===== config.mk =====
export PLATFORM = asap7
export DESIGN_NAME = i2s_rx
export DESIGN_NICKNAME = d
export VERILOG_FILES = /design/src/rtl/i2s_rx.sv
export SDC_FILE = /design/constraint.sdc
export NUM_CORES = 1
export LEC_CHECK = 0
export BUFFER_PORTS_ARGS = -buffer_cell BUFx2_ASAP7_75t_R
export CAP_MARGIN = 10
export CORE_MARGIN = 1
export CORE_UTILIZATION = 38
export CORNER = TC
export CTS_BUF_LIST = BUFx4_ASAP7_75t_R
export CTS_CLUSTER_SIZE = 8
export DETAILED_ROUTE_END_ITERATION = 16
export PLACE_DENSITY = 0.62
export SETUP_SLACK_MARGIN = 5.0
export SLEW_MARGIN = 20
export SYNTH_ARGS = -nofsm -noshare
export SYNTH_HDL_FRONTEND = slang
export SYNTH_SLANG_ARGS = --single-unit

===== constraint.sdc =====
# times in ps, capacitances in fF
create_clock -name clk -period 355 [get_ports clk]
set_clock_uncertainty 5 [all_clocks]
set_input_delay 35.5 -clock clk [delete_from_list [all_inputs] [get_ports clk]]
set_output_delay 35.5 -clock clk [all_outputs]
set_load 1 [all_outputs]

===== src/rtl/i2s_rx.sv =====
// i2s_rx: slave I2S receiver; oversamples bclk/lrclk/sdata in the clk domain
// and emits each stereo pair as signed parallel words with a one-cycle strobe.
// Ports: clk, rst_n (async, active-low), i_bclk, i_lrclk (0=left), i_sdata
//   -> o_l_data, o_r_data (held between strobes), o_valid, o_frame_err.
// Option: define I2S_RX_ERR_DET_EN to flag and suppress pairs with short words;
//   otherwise o_frame_err is tied low and short words are emitted zero-padded.
module i2s_rx #(
    parameter int d_width = 24
) (
    input  logic                      clk,
    input  logic                      rst_n,
    input  logic                      i_bclk,
    input  logic                      i_lrclk,
    input  logic                      i_sdata,
    output logic signed [d_width-1:0] o_l_data,
    output logic signed [d_width-1:0] o_r_data,
    output logic                      o_valid,
    output logic                      o_frame_err
);

    localparam int CW = $clog2(d_width + 2);

    typedef enum logic [1:0] {
        SYNC,
        LEFT,
        RIGHT
    } state_t;

    state_t state, state_n;

    logic [1:0] bclk_sy, lrclk_sy, sdata_sy;
    logic       bclk_d;
    logic       rise_p, lr_p, sd_p;
    logic       lr_prev;

    logic [d_width-1:0] sreg, word, l_hold;
    logic [CW-1:0]      cnt;

    logic boundary;
    logic latch_l, load, pair_ok;

    // Identical two-flop chains keep pin-to-pin skew bounded to one clk.
    // The rise strobe and the sampled ws/data are registered together so all
    // word decisions happen one edge later, on a single consistent snapshot.
    always_ff @(posedge clk or negedge rst_n) begin
        if (!rst_n) begin
            bclk_sy  <= '0;
            lrclk_sy <= '0;
            sdata_sy <= '0;
            bclk_d   <= 1'b0;
            rise_p   <= 1'b0;
            lr_p     <= 1'b0;
            sd_p     <= 1'b0;
        end else begin
            bclk_sy  <= {bclk_sy[0], i_bclk};
            lrclk_sy <= {lrclk_sy[0], i_lrclk};
            sdata_sy <= {sdata_sy[0], i_sdata};
            bclk_d   <= bclk_sy[1];
            rise_p   <= bclk_sy[1] & ~bclk_d;
            lr_p     <= lrclk_sy[1];
            sd_p     <= sdata_sy[1];
        end
    end

    assign boundary = rise_p && (lr_p != lr_prev);

    // Current word with this rise's bit placed MSB-first; slots longer than
    // d_width leave cnt past the last index, so the extra bits drop out.
    always_comb begin
        word = sreg;
        for (int i = 0; i < d_width; i++) begin
            if (cnt == CW'(i)) word[d_width-1-i] = sd_p;
        end
    end

`ifdef I2S_RX_ERR_DET_EN
    logic [CW:0] bits;
    logic        short_w, l_short, err;

    assign bits    = {1'b0, cnt} + (CW + 1)'(1);
    assign short_w = bits < (CW + 1)'(d_width);
    assign pair_ok = ~(short_w | l_short);
`else
    assign pair_ok = 1'b1;
`endif

    always_ff @(posedge clk or negedge rst_n) begin
        if (!rst_n) state <= SYNC;
        else        state <= state_n;
    end

    always_comb begin
        state_n = state;
        latch_l = 1'b0;
        load    = 1'b0;
`ifdef I2S_RX_ERR_DET_EN
        err     = 1'b0;
`endif
        if (boundary) begin
            unique case (state)
                SYNC: begin
                    if (!lr_p) state_n = LEFT;
                end
                LEFT: begin
                    if (lr_p) begin
                        state_n = RIGHT;
                        latch_l = 1'b1;
`ifdef I2S_RX_ERR_DET_EN
                        err     = short_w;
`endif
                    end
                end
                RIGHT: begin
                    if (!lr_p) begin
                        state_n = LEFT;
                        load    = pair_ok;
`ifdef I2S_RX_ERR_DET_EN
                        err     = short_w;
`endif
                    end
                end
                default: state_n = SYNC;
            endcase
        end
    end

    always_ff @(posedge clk or negedge rst_n) begin
        if (!rst_n) begin
            sreg    <= '0;
            cnt     <= '0;
            lr_prev <= 1'b1;
        end else if (rise_p) begin
            if (boundary) begin
                sreg    <= '0;
                cnt     <= '0;
                lr_prev <= lr_p;
            end else begin
                sreg <= word;
                if (cnt < CW'(d_width + 1)) cnt <= cnt + CW'(1);
            end
        end
    end

    always_ff @(posedge clk or negedge rst_n) begin
        if (!rst_n) begin
            l_hold   <= '0;
            o_l_data <= '0;
            o_r_data <= '0;
            o_valid  <= 1'b0;
        end else begin
            o_valid <= load;
            if (latch_l) l_hold <= word;
            if (load) begin
                o_l_data <= l_hold;
                o_r_data <= word;
            end
        end
    end

`ifdef I2S_RX_ERR_DET_EN
    always_ff @(posedge clk or negedge rst_n) begin
        if (!rst_n) begin
            l_short     <= 1'b0;
            o_frame_err <= 1'b0;
        end else begin
            o_frame_err <= err;
            if (latch_l) l_short <= short_w;
        end
    end
`else
    assign o_frame_err = 1'b0;
`endif

endmodule


== Yosys cells after proc, flatten, opt, wreduce, memory -nomap -nowiden ==
Cells that the tools add are included.
Word-level totals
  bits in registers: 115
  word-level logic and storage cells: 91
  output and inout port bits: 50
  bits of input ports: 5
Cells by class
  reduce and logical (&&, ||, !) cells: 8
  mux-type cells: 36
  $add $sub $neg: 1
  $lt $le $gt $ge: 1
  bitwise operators: 2
  equality and inequality tests: 28
Operators with widths (count)
  $eq 5x4->1 const B: 8
  $eq 5x5->1 const B: 8
  $mux 1: 30
  $mux 24: 1
  $eq 5x3->1 const B: 4
  $eq 5x2->1 const B: 2
  $mux 5: 2
  $add 5x1->5 const B: 1
  $eq 5x1->1 const B: 1
  $logic_not 5->1: 1
  $lt 5x5->1 const B: 1
  $mux 2: 2
  $ne 2x2->1 const B: 2
  $pmux 2 s2: 1
  $reduce_and 2->1: 2
  $reduce_and 3->1: 1
  $eq 2x1->1 const B: 1
  $eq 2x2->1 const B: 1
  $logic_not 2->1: 1
  $reduce_bool 2->1: 1
  $reduce_or 2->1: 1
  $and 1x1->1: 1
  $logic_and 1x1->1: 1
  $ne 1x1->1: 1
  $not 1->1: 1

== Depth between registers and ports, before layout ==
Gate-level depths: netlist (run 1).
  word-level depth: 4
  mapped depth: 8
  depth with buffers taken out: 5

== Least setup slack after synthesis (run 1) ==
No wires, ideal clock.
  path type: register to register
  start: reg cnt[2]
  end: reg l_hold[16]
  library setup time: 28.6 ps
  stages on the path, launching flop included: 6
  setup slack: 88.7 ps
  required time: 321.4 ps
  arrival time: 232.8 ps
  path buffers: 1
  clock period less this slack: 266.3 ps
  path through: DFFASRHQNx1 -> BUFx3 -> INVx1 -> AND4x1 -> NOR2x1 -> OAI22x1
Between the ends
  word-level cells in the longest chain between the ends: 2
Ends and longest elaborated chain
  start: declaration: line 37  | logic [CW-1:0] cnt;
  start signal: assignment: line 139  | if (cnt < CW'(d_width + 1)) cnt <= cnt + CW'(1);
  $eq 5x3->1: line 72  | if (cnt == CW'(i)) word[d_width-1-i] = sd_p;
  $mux 1: line 72
  end signal: assignment: line 152  | if (latch_l) l_hold <= word;
  end: declaration: line 36  | logic [d_width-1:0] sreg, word, l_hold;
Every way passes these cells.
A chain may end at the register's enable or synchronous reset.

== Final worst setup path (run 1) ==
  start: reg state[0]
  end: reg o_r_data[5]
Between the ends
  word-level cells in the longest chain between the ends: 3
Ends and longest elaborated chain
  start: declaration: line 29  | state_t state, state_n;
  start signal: assignment: line 89  | else state <= state_n;
  $eq 2x2->1: line 100  | unique case (state)
  $mux 1: line 100
  $mux 1: line 99  | if (boundary) begin
  end signal: assignment: line 155  | o_r_data <= word;
  end: declaration: line 16  | output logic signed [d_width-1:0] o_r_data,
Every way passes these cells.

==> run metrics, run 1 <==
Post-Route WL 1.686 mm; total power 1.013 mW; leakage power total 64.20 nW; vias per inst 6.812; TritonCTS Buffers 17; row cnt 54; WHS between 4 and 5 ps; Tcrit/Tclk final ~91%; PD cells 10540 nW/um^2; FF/Latch Area approximately 44 sq um; Max Slew Vio Count 0; Post-synth top cells DFFASRHQNx1 (115), INVx1 (83), OA21x2 (53); clk root buf BUFx4; initial drt markers between 100 and 150; main flop type after synthesis DFFASRHQNx1; Seq cells post-synth roughly 120; Worst-path clk slew 23 ps; pre-CTS setup slack 52.43 ps; Starting Density between 30% and 40%; final core utilization 44.91%; maximum VDD drop 0.003240 V; Reg2Reg Depth 5; clock sink total 115; largest family of logic cells by synthesized area compound AO/OA/AOI/OAI gates; cell taking the most area after synthesis DFFASRHQNx1; Min Clock Period, post-route 323.1 ps; first-pass GRT wire length ~2.6 mm; clock tree buffer depth 2; Fill cells about 1100; top cell type's share of synthesized area 52.83%; CTS tree built; Total GRT Usage between 7 and 8%; Cells after DPL around 790; synthesized cell area just over 80 sq um; Setup violations, final 0; First-pass DRT Iterations 4; post-synthesis xor/xnor area fraction less than 1%; die area approximately 280 sq um; top-count cell post-synth DFFASRHQNx1; Core Area 214.2 sq um; DR WL/cell 2.019 um; status completed; post-synthesis cell type count 33; Die Span Y approximately 17 um; adder-cell share of the synthesized area 0%; Simple-Gate Fraction of Synth Area 12.86%; fraction of layout cells with a size suffix above 1 27.24%; PortBufs between 50 and 60; largest net degree at the start of global routing 71; worst setup path class register to register; die width 16.74 um; slew margin rel. 41.48%; H-tree levels 4; RePlAce Congestion 0.5739; dpl hpwl 1.106 mm; Hold Crit Class primary input to register; complex-gate fraction of the synthesized area 24.72%; global route overflow 0; post-place instance area about 92 sq um; Synth-to-Final Area Change 16.54%; fin worst setup slack 31.88 ps; post-CTS resize count 0; DR vias 5688; I/O Pins 55; hold-fix buffers at CTS 14; setup TNS 0 ps; Multi-input gate area between 30 and 40 sq um; setup bufs post-CTS 0; Max Cap Viol 0; number of global-route vias before repair 5151; Worst setup SP type register; Ant. Diodes 0; fin area about 96 sq um; sequential share of the synthesized area a little over half; WP data required 406 ps; Non-Filler Instances 835; DRT antenna net count 0; Reg2Reg Setup Slack 32 ps; Cells after Synth 536; Final Hold Fails 0; Net count, final 720; Least-Margin Pin Slew 187.3 ps; hold path depth 4; # DRC 0; worst-skew pair later-pin latency 74 ps; top post-synthesis cells by area DFFASRHQNx1 (53%), OAI22x1 (7.2%), OA21x2 (6.6%); Worst setup EP type register; top fanout value on the critical path 70; Avg Inst Size Synth 0.1540 sq um; RSZ-0062 raised after global routing no; Post-synth ARST share 100.0%; CP arrival 374 ps; Max Fclk 3095 MHz; Yosys warning count 1
-- final timing paths --
check	from	end
setup / recovery	state[0]$_DFFE_PN0P_	o_r_data[5]$_DFFE_PN0P_
hold / removal	i_lrclk	lrclk_sy[0]$_DFF_PN0_
setup reg to reg	state[0]$_DFFE_PN0P_	o_r_data[5]$_DFFE_PN0P_
hold reg to reg	bclk_sy[1]$_DFF_PN0_	bclk_d$_DFF_PN0_
max in group asynchronous	rst_n	l_hold[2]$_DFFE_PN0P_
min in group asynchronous	rst_n	lr_prev$_DFFE_PN1P_
-- cells by family (layout without fill, tap and decap cells) --
kind of cell | after synthesis | in the layout
simple gates | 114 | 114
flops | 115 | 115
compound gates | 178 | 178
xor+xnor | 1 | 1
buf+inv | 126 | 203
other cells | 2 | 116
-- state kept, by name (all words and copies together), names as in the netlist, 2 cells and up --
| name | flops |
|---|---|
| sdata_sy | 2 |
| cnt | 5 |
| state | 2 |
| o_r_data | 24 |
| o_l_data | 24 |
| lrclk_sy | 2 |
| bclk_sy | 2 |
| l_hold | 24 |
| sreg | 24 |
-- critical path, cell delays in order (launching register included) --
cell and delay (ps):
DFFASRHQNx1 73, INVx1 24, OR5x1 70, INVx8 46, OA21x2 38, AO22x2 21
-- cell usage in the layout, fill, tap and decap left out, drive strengths merged --
cell	n
NAND2	40
OR2	9
OR4	5
TIELO	1
OA31	1
OR3	10
AO22	17
OAI22	41
AOI211	1
OR5	4
AND2	7
BUF	103
AO32	9
AND5	5
NOR2	12
OAI21	10
NAND3	1
AND4	16
XNOR2	1
INV	100
AO21	45
OA21	53
AND3	5
AO33	1
TIEHI	115
DFFASRHQN	115
-- area by class of cell --
| class | count | area share (%) |
|---|---|---|
| tie cells | 116 | 5.276 |
| well taps | 108 | 3.275 |
| clock buffers | 18 | 1.910 |
| repair buffers | 85 | 6.777 |
| clock inverters | 13 | 0.9096 |
| flip-flops and latches | 115 | 45.33 |
| inverters | 87 | 4.109 |
| multi-input cells | 293 | 32.41 |
-- power by group --
group / leakage [nW] / internal [mW] / switching [mW]
Sequential: 17.7 / 0.377 / 0.0453
Combinational: 43.5 / 0.154 / 0.186
Clock: 3.02 / 0.102 / 0.149
Total: 64.2 / 0.633 / 0.380
-- metal layers --
| metal | vias to the layer above | track usage [%] | wire length (um) |
|---|---|---|---|
| M1 | 2076 | - | - |
| M2 | 3249 | 17.04 | 656 |
| M3 | 311 | 15.07 | 851 |
| M4 | 52 | 2.128 | 137 |
| M5 | 0 | 1.930 | 42 |
| M6 | 0 | 0 | 0 |
| M7 | - | 0 | 0 |
(Power assumes the default switching activity.)
==> inputs of run 2 (changes only) <==
- ABC_AREA: not set -> 0
- HOLD_SLACK_MARGIN: not set -> 15.0
==> run metrics, run 2 (synthesis gave the netlist of run 1 again) <==
status completed; DR vias around 5800; fin area 96.32 sq um; worst-skew pair later-pin latency 75 ps; worst setup path class register to register; Reg2Reg Setup Slack 32 ps; Die Span Y 16.74 um; Non-Filler Instances 837; largest net degree at the start of global routing 71; Net count, final just over 700; clock tree buffer depth 2; wl on M2 658 um; Final Hold Fails 0; Tcrit/Tclk final 90.99%; CP arrival approximately 370 ps; setup bufs post-CTS 0; commonest non-fill, non-tap cells in the layout DFFASRHQNx1 (115), TIEHIx1 (115), INVx1 (83); capture point of the worst reg-to-reg path o_r_data[5]$_DFFE_PN0P_; slowest CP cell DFFASRHQNx1; Worst setup SP type register; Worst-path clk slew 23 ps; clock sink total 115; Setup violations, final 0; Ant. Diodes 0; TritonCTS Buffers 17; PortBufs 53; Worst Setup SP state[0]$_DFFE_PN0P_; top fanout value on the critical path 70; hold-fix buffers at CTS 17; Multi-input gate area a little over 30 sq um; DRT antenna net count 0; maximum VDD drop 0.003241 V; # DRC 0; post-place instance area 92.36 sq um; fraction of layout cells with a size suffix above 1 between 20% and 30%; Least-Margin Pin Slew ~190 ps; M3 routed WL 851 um; DR WL/cell 2.022 um; first-pass GRT wire length about 2.6 mm; CP bufs+invs 2; Fill cells 1101; number of global-route vias before repair 5165; M4 WL around 140 um; Starting Density between 30% and 40%; Max Fclk just over 3000 MHz; Worst setup EP type register; reg2reg start state[0]$_DFFE_PN0P_; Cells after DPL 789; PD cells 10530 nW/um^2; First-pass DRT Iterations 4; Hold Crit Class primary input to async pin; clk root buf BUFx4; post-CTS resize count 0; global route overflow 0; WP data required 406 ps; Core Area 214.2 sq um; die width 16.74 um; Max Cap Viol 0; crit-path max cell delay just over 70 ps; Reg2Reg Depth 5; CP top delay family flip-flops; Total GRT Usage 7.399%; Synth-to-Final Area Change 16.71%; CP Cell Sequence INVx1 -> OR5x1 -> INVx8 -> OA21x2 -> AO22x2; Min Clock Period, post-route 323.0 ps; FF/Latch Area 43.59 sq um; CTS tree built; vias per inst 6.876; I/O Pins 55; Post-Route WL between 1.5 and 2 mm; initial drt markers 113; die area 280.1 sq um; dpl hpwl 1.106 mm; setup TNS 0 ps; RSZ-0062 raised after global routing no; row cnt 54; leakage power total approximately 64 nW; Max Slew Vio Count 0; H-tree levels 4; RePlAce Congestion 0.5739; slew margin rel. 41.56%
## run 2: layout make-up
type,instances,area share [%]
Sequential cell,115,45.26
Timing Repair Buffer,87,6.918
Tap cell,108,3.270
Clock inverter,13,0.9083
Multi-Input combinational cell,293,32.36
Clock buffer,18,1.907
Inverter,87,4.102
Tie cell,116,5.268
## run 2: metrics by stage
stage / util (%) / total power [mW] / worst slack, ps / hold WS, ps
global route: 44.98 / 1.052 / 30.76 / 15.39
finish: 44.98 / 1.014 / 32.00 / 16.44
CTS: 44.98 / 1.019 / 47.79 / 18.19
global placement: 43.13 / 0.7644 / 59.65 / 35.94
detailed placement: 43.13 / 0.7682 / 52.43 / 35.97
floorplan: - / 0.6728 / 88.68 / 3.832
## run 2: worst min-delay path, cell delays in order
cell and delay (ps):
BUFx2 13, BUFx2 15, BUFx2 15, BUFx3 22, BUFx2 24
## run 2: how the worst max path moves through the flow
stage                               to  slack [ps]  cells past startpoint
2_1_floorplan   l_hold[16]$_DFFE_PN0P_          89                      5
3_3_place_gp   o_r_data[5]$_DFFE_PN0P_          60                      5
3_5_place_dp   o_r_data[5]$_DFFE_PN0P_          52                      5
4_1_cts        o_r_data[5]$_DFFE_PN0P_          48                      5
5_1_grt        o_r_data[5]$_DFFE_PN0P_          31                      5
6_report       o_r_data[5]$_DFFE_PN0P_          32                      5
## run 2: where the power goes
part           internal [mW]  leakage, nW  switching (mW)
Sequential             0.377         17.7          0.0455
Combinational          0.155         43.6           0.186
Clock                  0.102         3.02           0.149
## run 2: metal layers
layer	track usage, %	vias to the layer above	share of wire [%]
M7	0	-	0
M6	0	0	0
M5	1.930	0	2.5
M4	2.100	54	8.3
M3	15.14	345	50
M2	17.07	3276	39
M1	-	2080	-
==> inputs of run 3 (changes only) <==
- CELL_PAD_IN_SITES_DETAIL_PLACEMENT: not set -> 2
- CELL_PAD_IN_SITES_GLOBAL_PLACEMENT: not set -> 2
- CORE_ASPECT_RATIO: not set -> 0.9
- PLACE_DENSITY: 0.62 -> 0.8
==> run metrics, run 3 (synthesis gave the netlist of run 1 again) <==
Worst Min Path Start i_bclk; fin area roughly 96 sq um; Hold Path End bclk_sy[0]$_DFF_PN0_; CP arrival approximately 360 ps; status completed; initial drt markers 101; hold path depth 5; RePlAce Congestion approximately 0.6; Worst setup SP type register; CTS tree built; die width 17.53 um; Die Span Y 15.98 um; Reg2Reg Setup Slack ~47 ps; leakage power total 65.23 nW; number of global-route vias before repair 5817; row cnt 51; Synth-to-Final Area Change 16.91%; Reg2Reg Depth 5; Max Fclk 3246 MHz; Cells after DPL 784; first-pass GRT wire length 3.075 mm; global route overflow 0; Total GRT Usage 8.594%; Ant. Diodes 0; post-CTS resize count 0; maximum VDD drop around 0.003 V; top fanout value on the critical path 45; clock sink total ~120; clk root buf BUFx4; commonest non-fill, non-tap cells in the layout DFFASRHQNx1 (115), TIEHIx1 (115), INVx1 (83); Tcrit/Tclk final 86.79%; Final Hold Fails 0; Core Area approximately 210 sq um; DR WL/cell 2.329 um; reg2reg start state[0]$_DFFE_PN0P_; Fill cells 1337; FF/Latch Area 43.59 sq um; Least-Margin Pin Slew 228.7 ps; Worst setup EP type register; First-pass DRT Iterations 4; TritonCTS Buffers 17; DR vias 5787; Post-Route WL 1.940 mm; DRT antenna net count 0; PortBufs 53; WHS 23.10 ps; Max Slew Vio Count 0; # DRC 0; H-tree levels 4; Net count, final 724; Starting Density 38.67%; vias per inst between 6 and 7; post-place instance area 92.45 sq um; Hold Crit Class primary input to register; capture point of the worst reg-to-reg path o_l_data[4]$_DFFE_PN0P_; worst setup path class register to register; RSZ-0062 raised after global routing no; slew margin rel. 28.54%; fraction of layout cells with a size suffix above 1 roughly 28%; PD cells 10560 nW/um^2; Non-Filler Instances about 830; Min Clock Period, post-route slightly above 300 ps; WP data required 405 ps; Setup violations, final 0; dpl hpwl 1.318 mm; clock tree buffer depth 2; setup TNS 0 ps; I/O Pins 55; worst-skew pair later-pin latency 75 ps; Multi-input gate area 31.17 sq um; largest net degree at the start of global routing 48; die area approximately 280 sq um; Worst-path clk slew between 20 and 25 ps; Max Cap Viol 0
## run 3: power breakdown
group	switching (mW)	leakage [nW]	internal, mW
sequential	0.0491	17.7	0.377
combinational	0.190	44.5	0.155
clock	0.147	3.02	0.101
## run 3: critical path: stages (launching register included)
cell and delay [ps]:
DFFASRHQNx1 72, INVx1 25, OR5x1 70, INVx8 38
BUFx6f 38, OA21x2 24
## run 3: through the flow
stage	power [mW]	worst slack, ps	util, %
final	1.019	46.91	45.21
after global routing	1.059	36.50	45.21
after CTS	1.027	50.16	45.21
after detailed placement	0.7769	49.68	43.32
after global placement	0.7672	58.96	43.32
after floorplan	0.6728	88.68	-
## run 3: worst max path at each step
stage,startpoint,to,slack (ps),cells after the start
after floorplan,cnt[2]$_DFFE_PN0P_,l_hold[16]$_DFFE_PN0P_,89,5
after global placement,state[0]$_DFFE_PN0P_,o_r_data[11]$_DFFE_PN0P_,59,5
after detailed placement,cnt[3]$_DFFE_PN0P_,sreg[2]$_DFFE_PN0P_,50,4
after CTS,cnt[3]$_DFFE_PN0P_,sreg[2]$_DFFE_PN0P_,50,4
after global routing,state[0]$_DFFE_PN0P_,o_l_data[11]$_DFFE_PN0P_,37,5
final,state[0]$_DFFE_PN0P_,o_l_data[4]$_DFFE_PN0P_,47,5
## run 3: what timing repair did
item	in CTS	in global routing
setup endpoints to repair	0	0
hold buffers	18	0
setup buffers	0	0
endpoints found under the hold margin	51	0
## run 3: area by class of cell
type	count	area share, %
tie	116	5.259
clock buffer	18	1.904
inverter	87	4.096
sequential	115	45.19
timing repair buffer	89	7.254
clock inverter	13	0.9068
tap	102	3.083
multi-input combinational	293	32.31
## run 3: routing by layer
metal  part of all wire [%]  wire length, um  GRT usage [%]  vias to the layer above
M6                        0                0              0                        0
M2                       39              762          19.38                     3376
M3                       52             1002          17.92                      275
M4                      7.0              135          2.813                       52
M1                        -                -              -                     2084
M5                      2.0               39          1.767                        0
M7                        0                0              0                        -
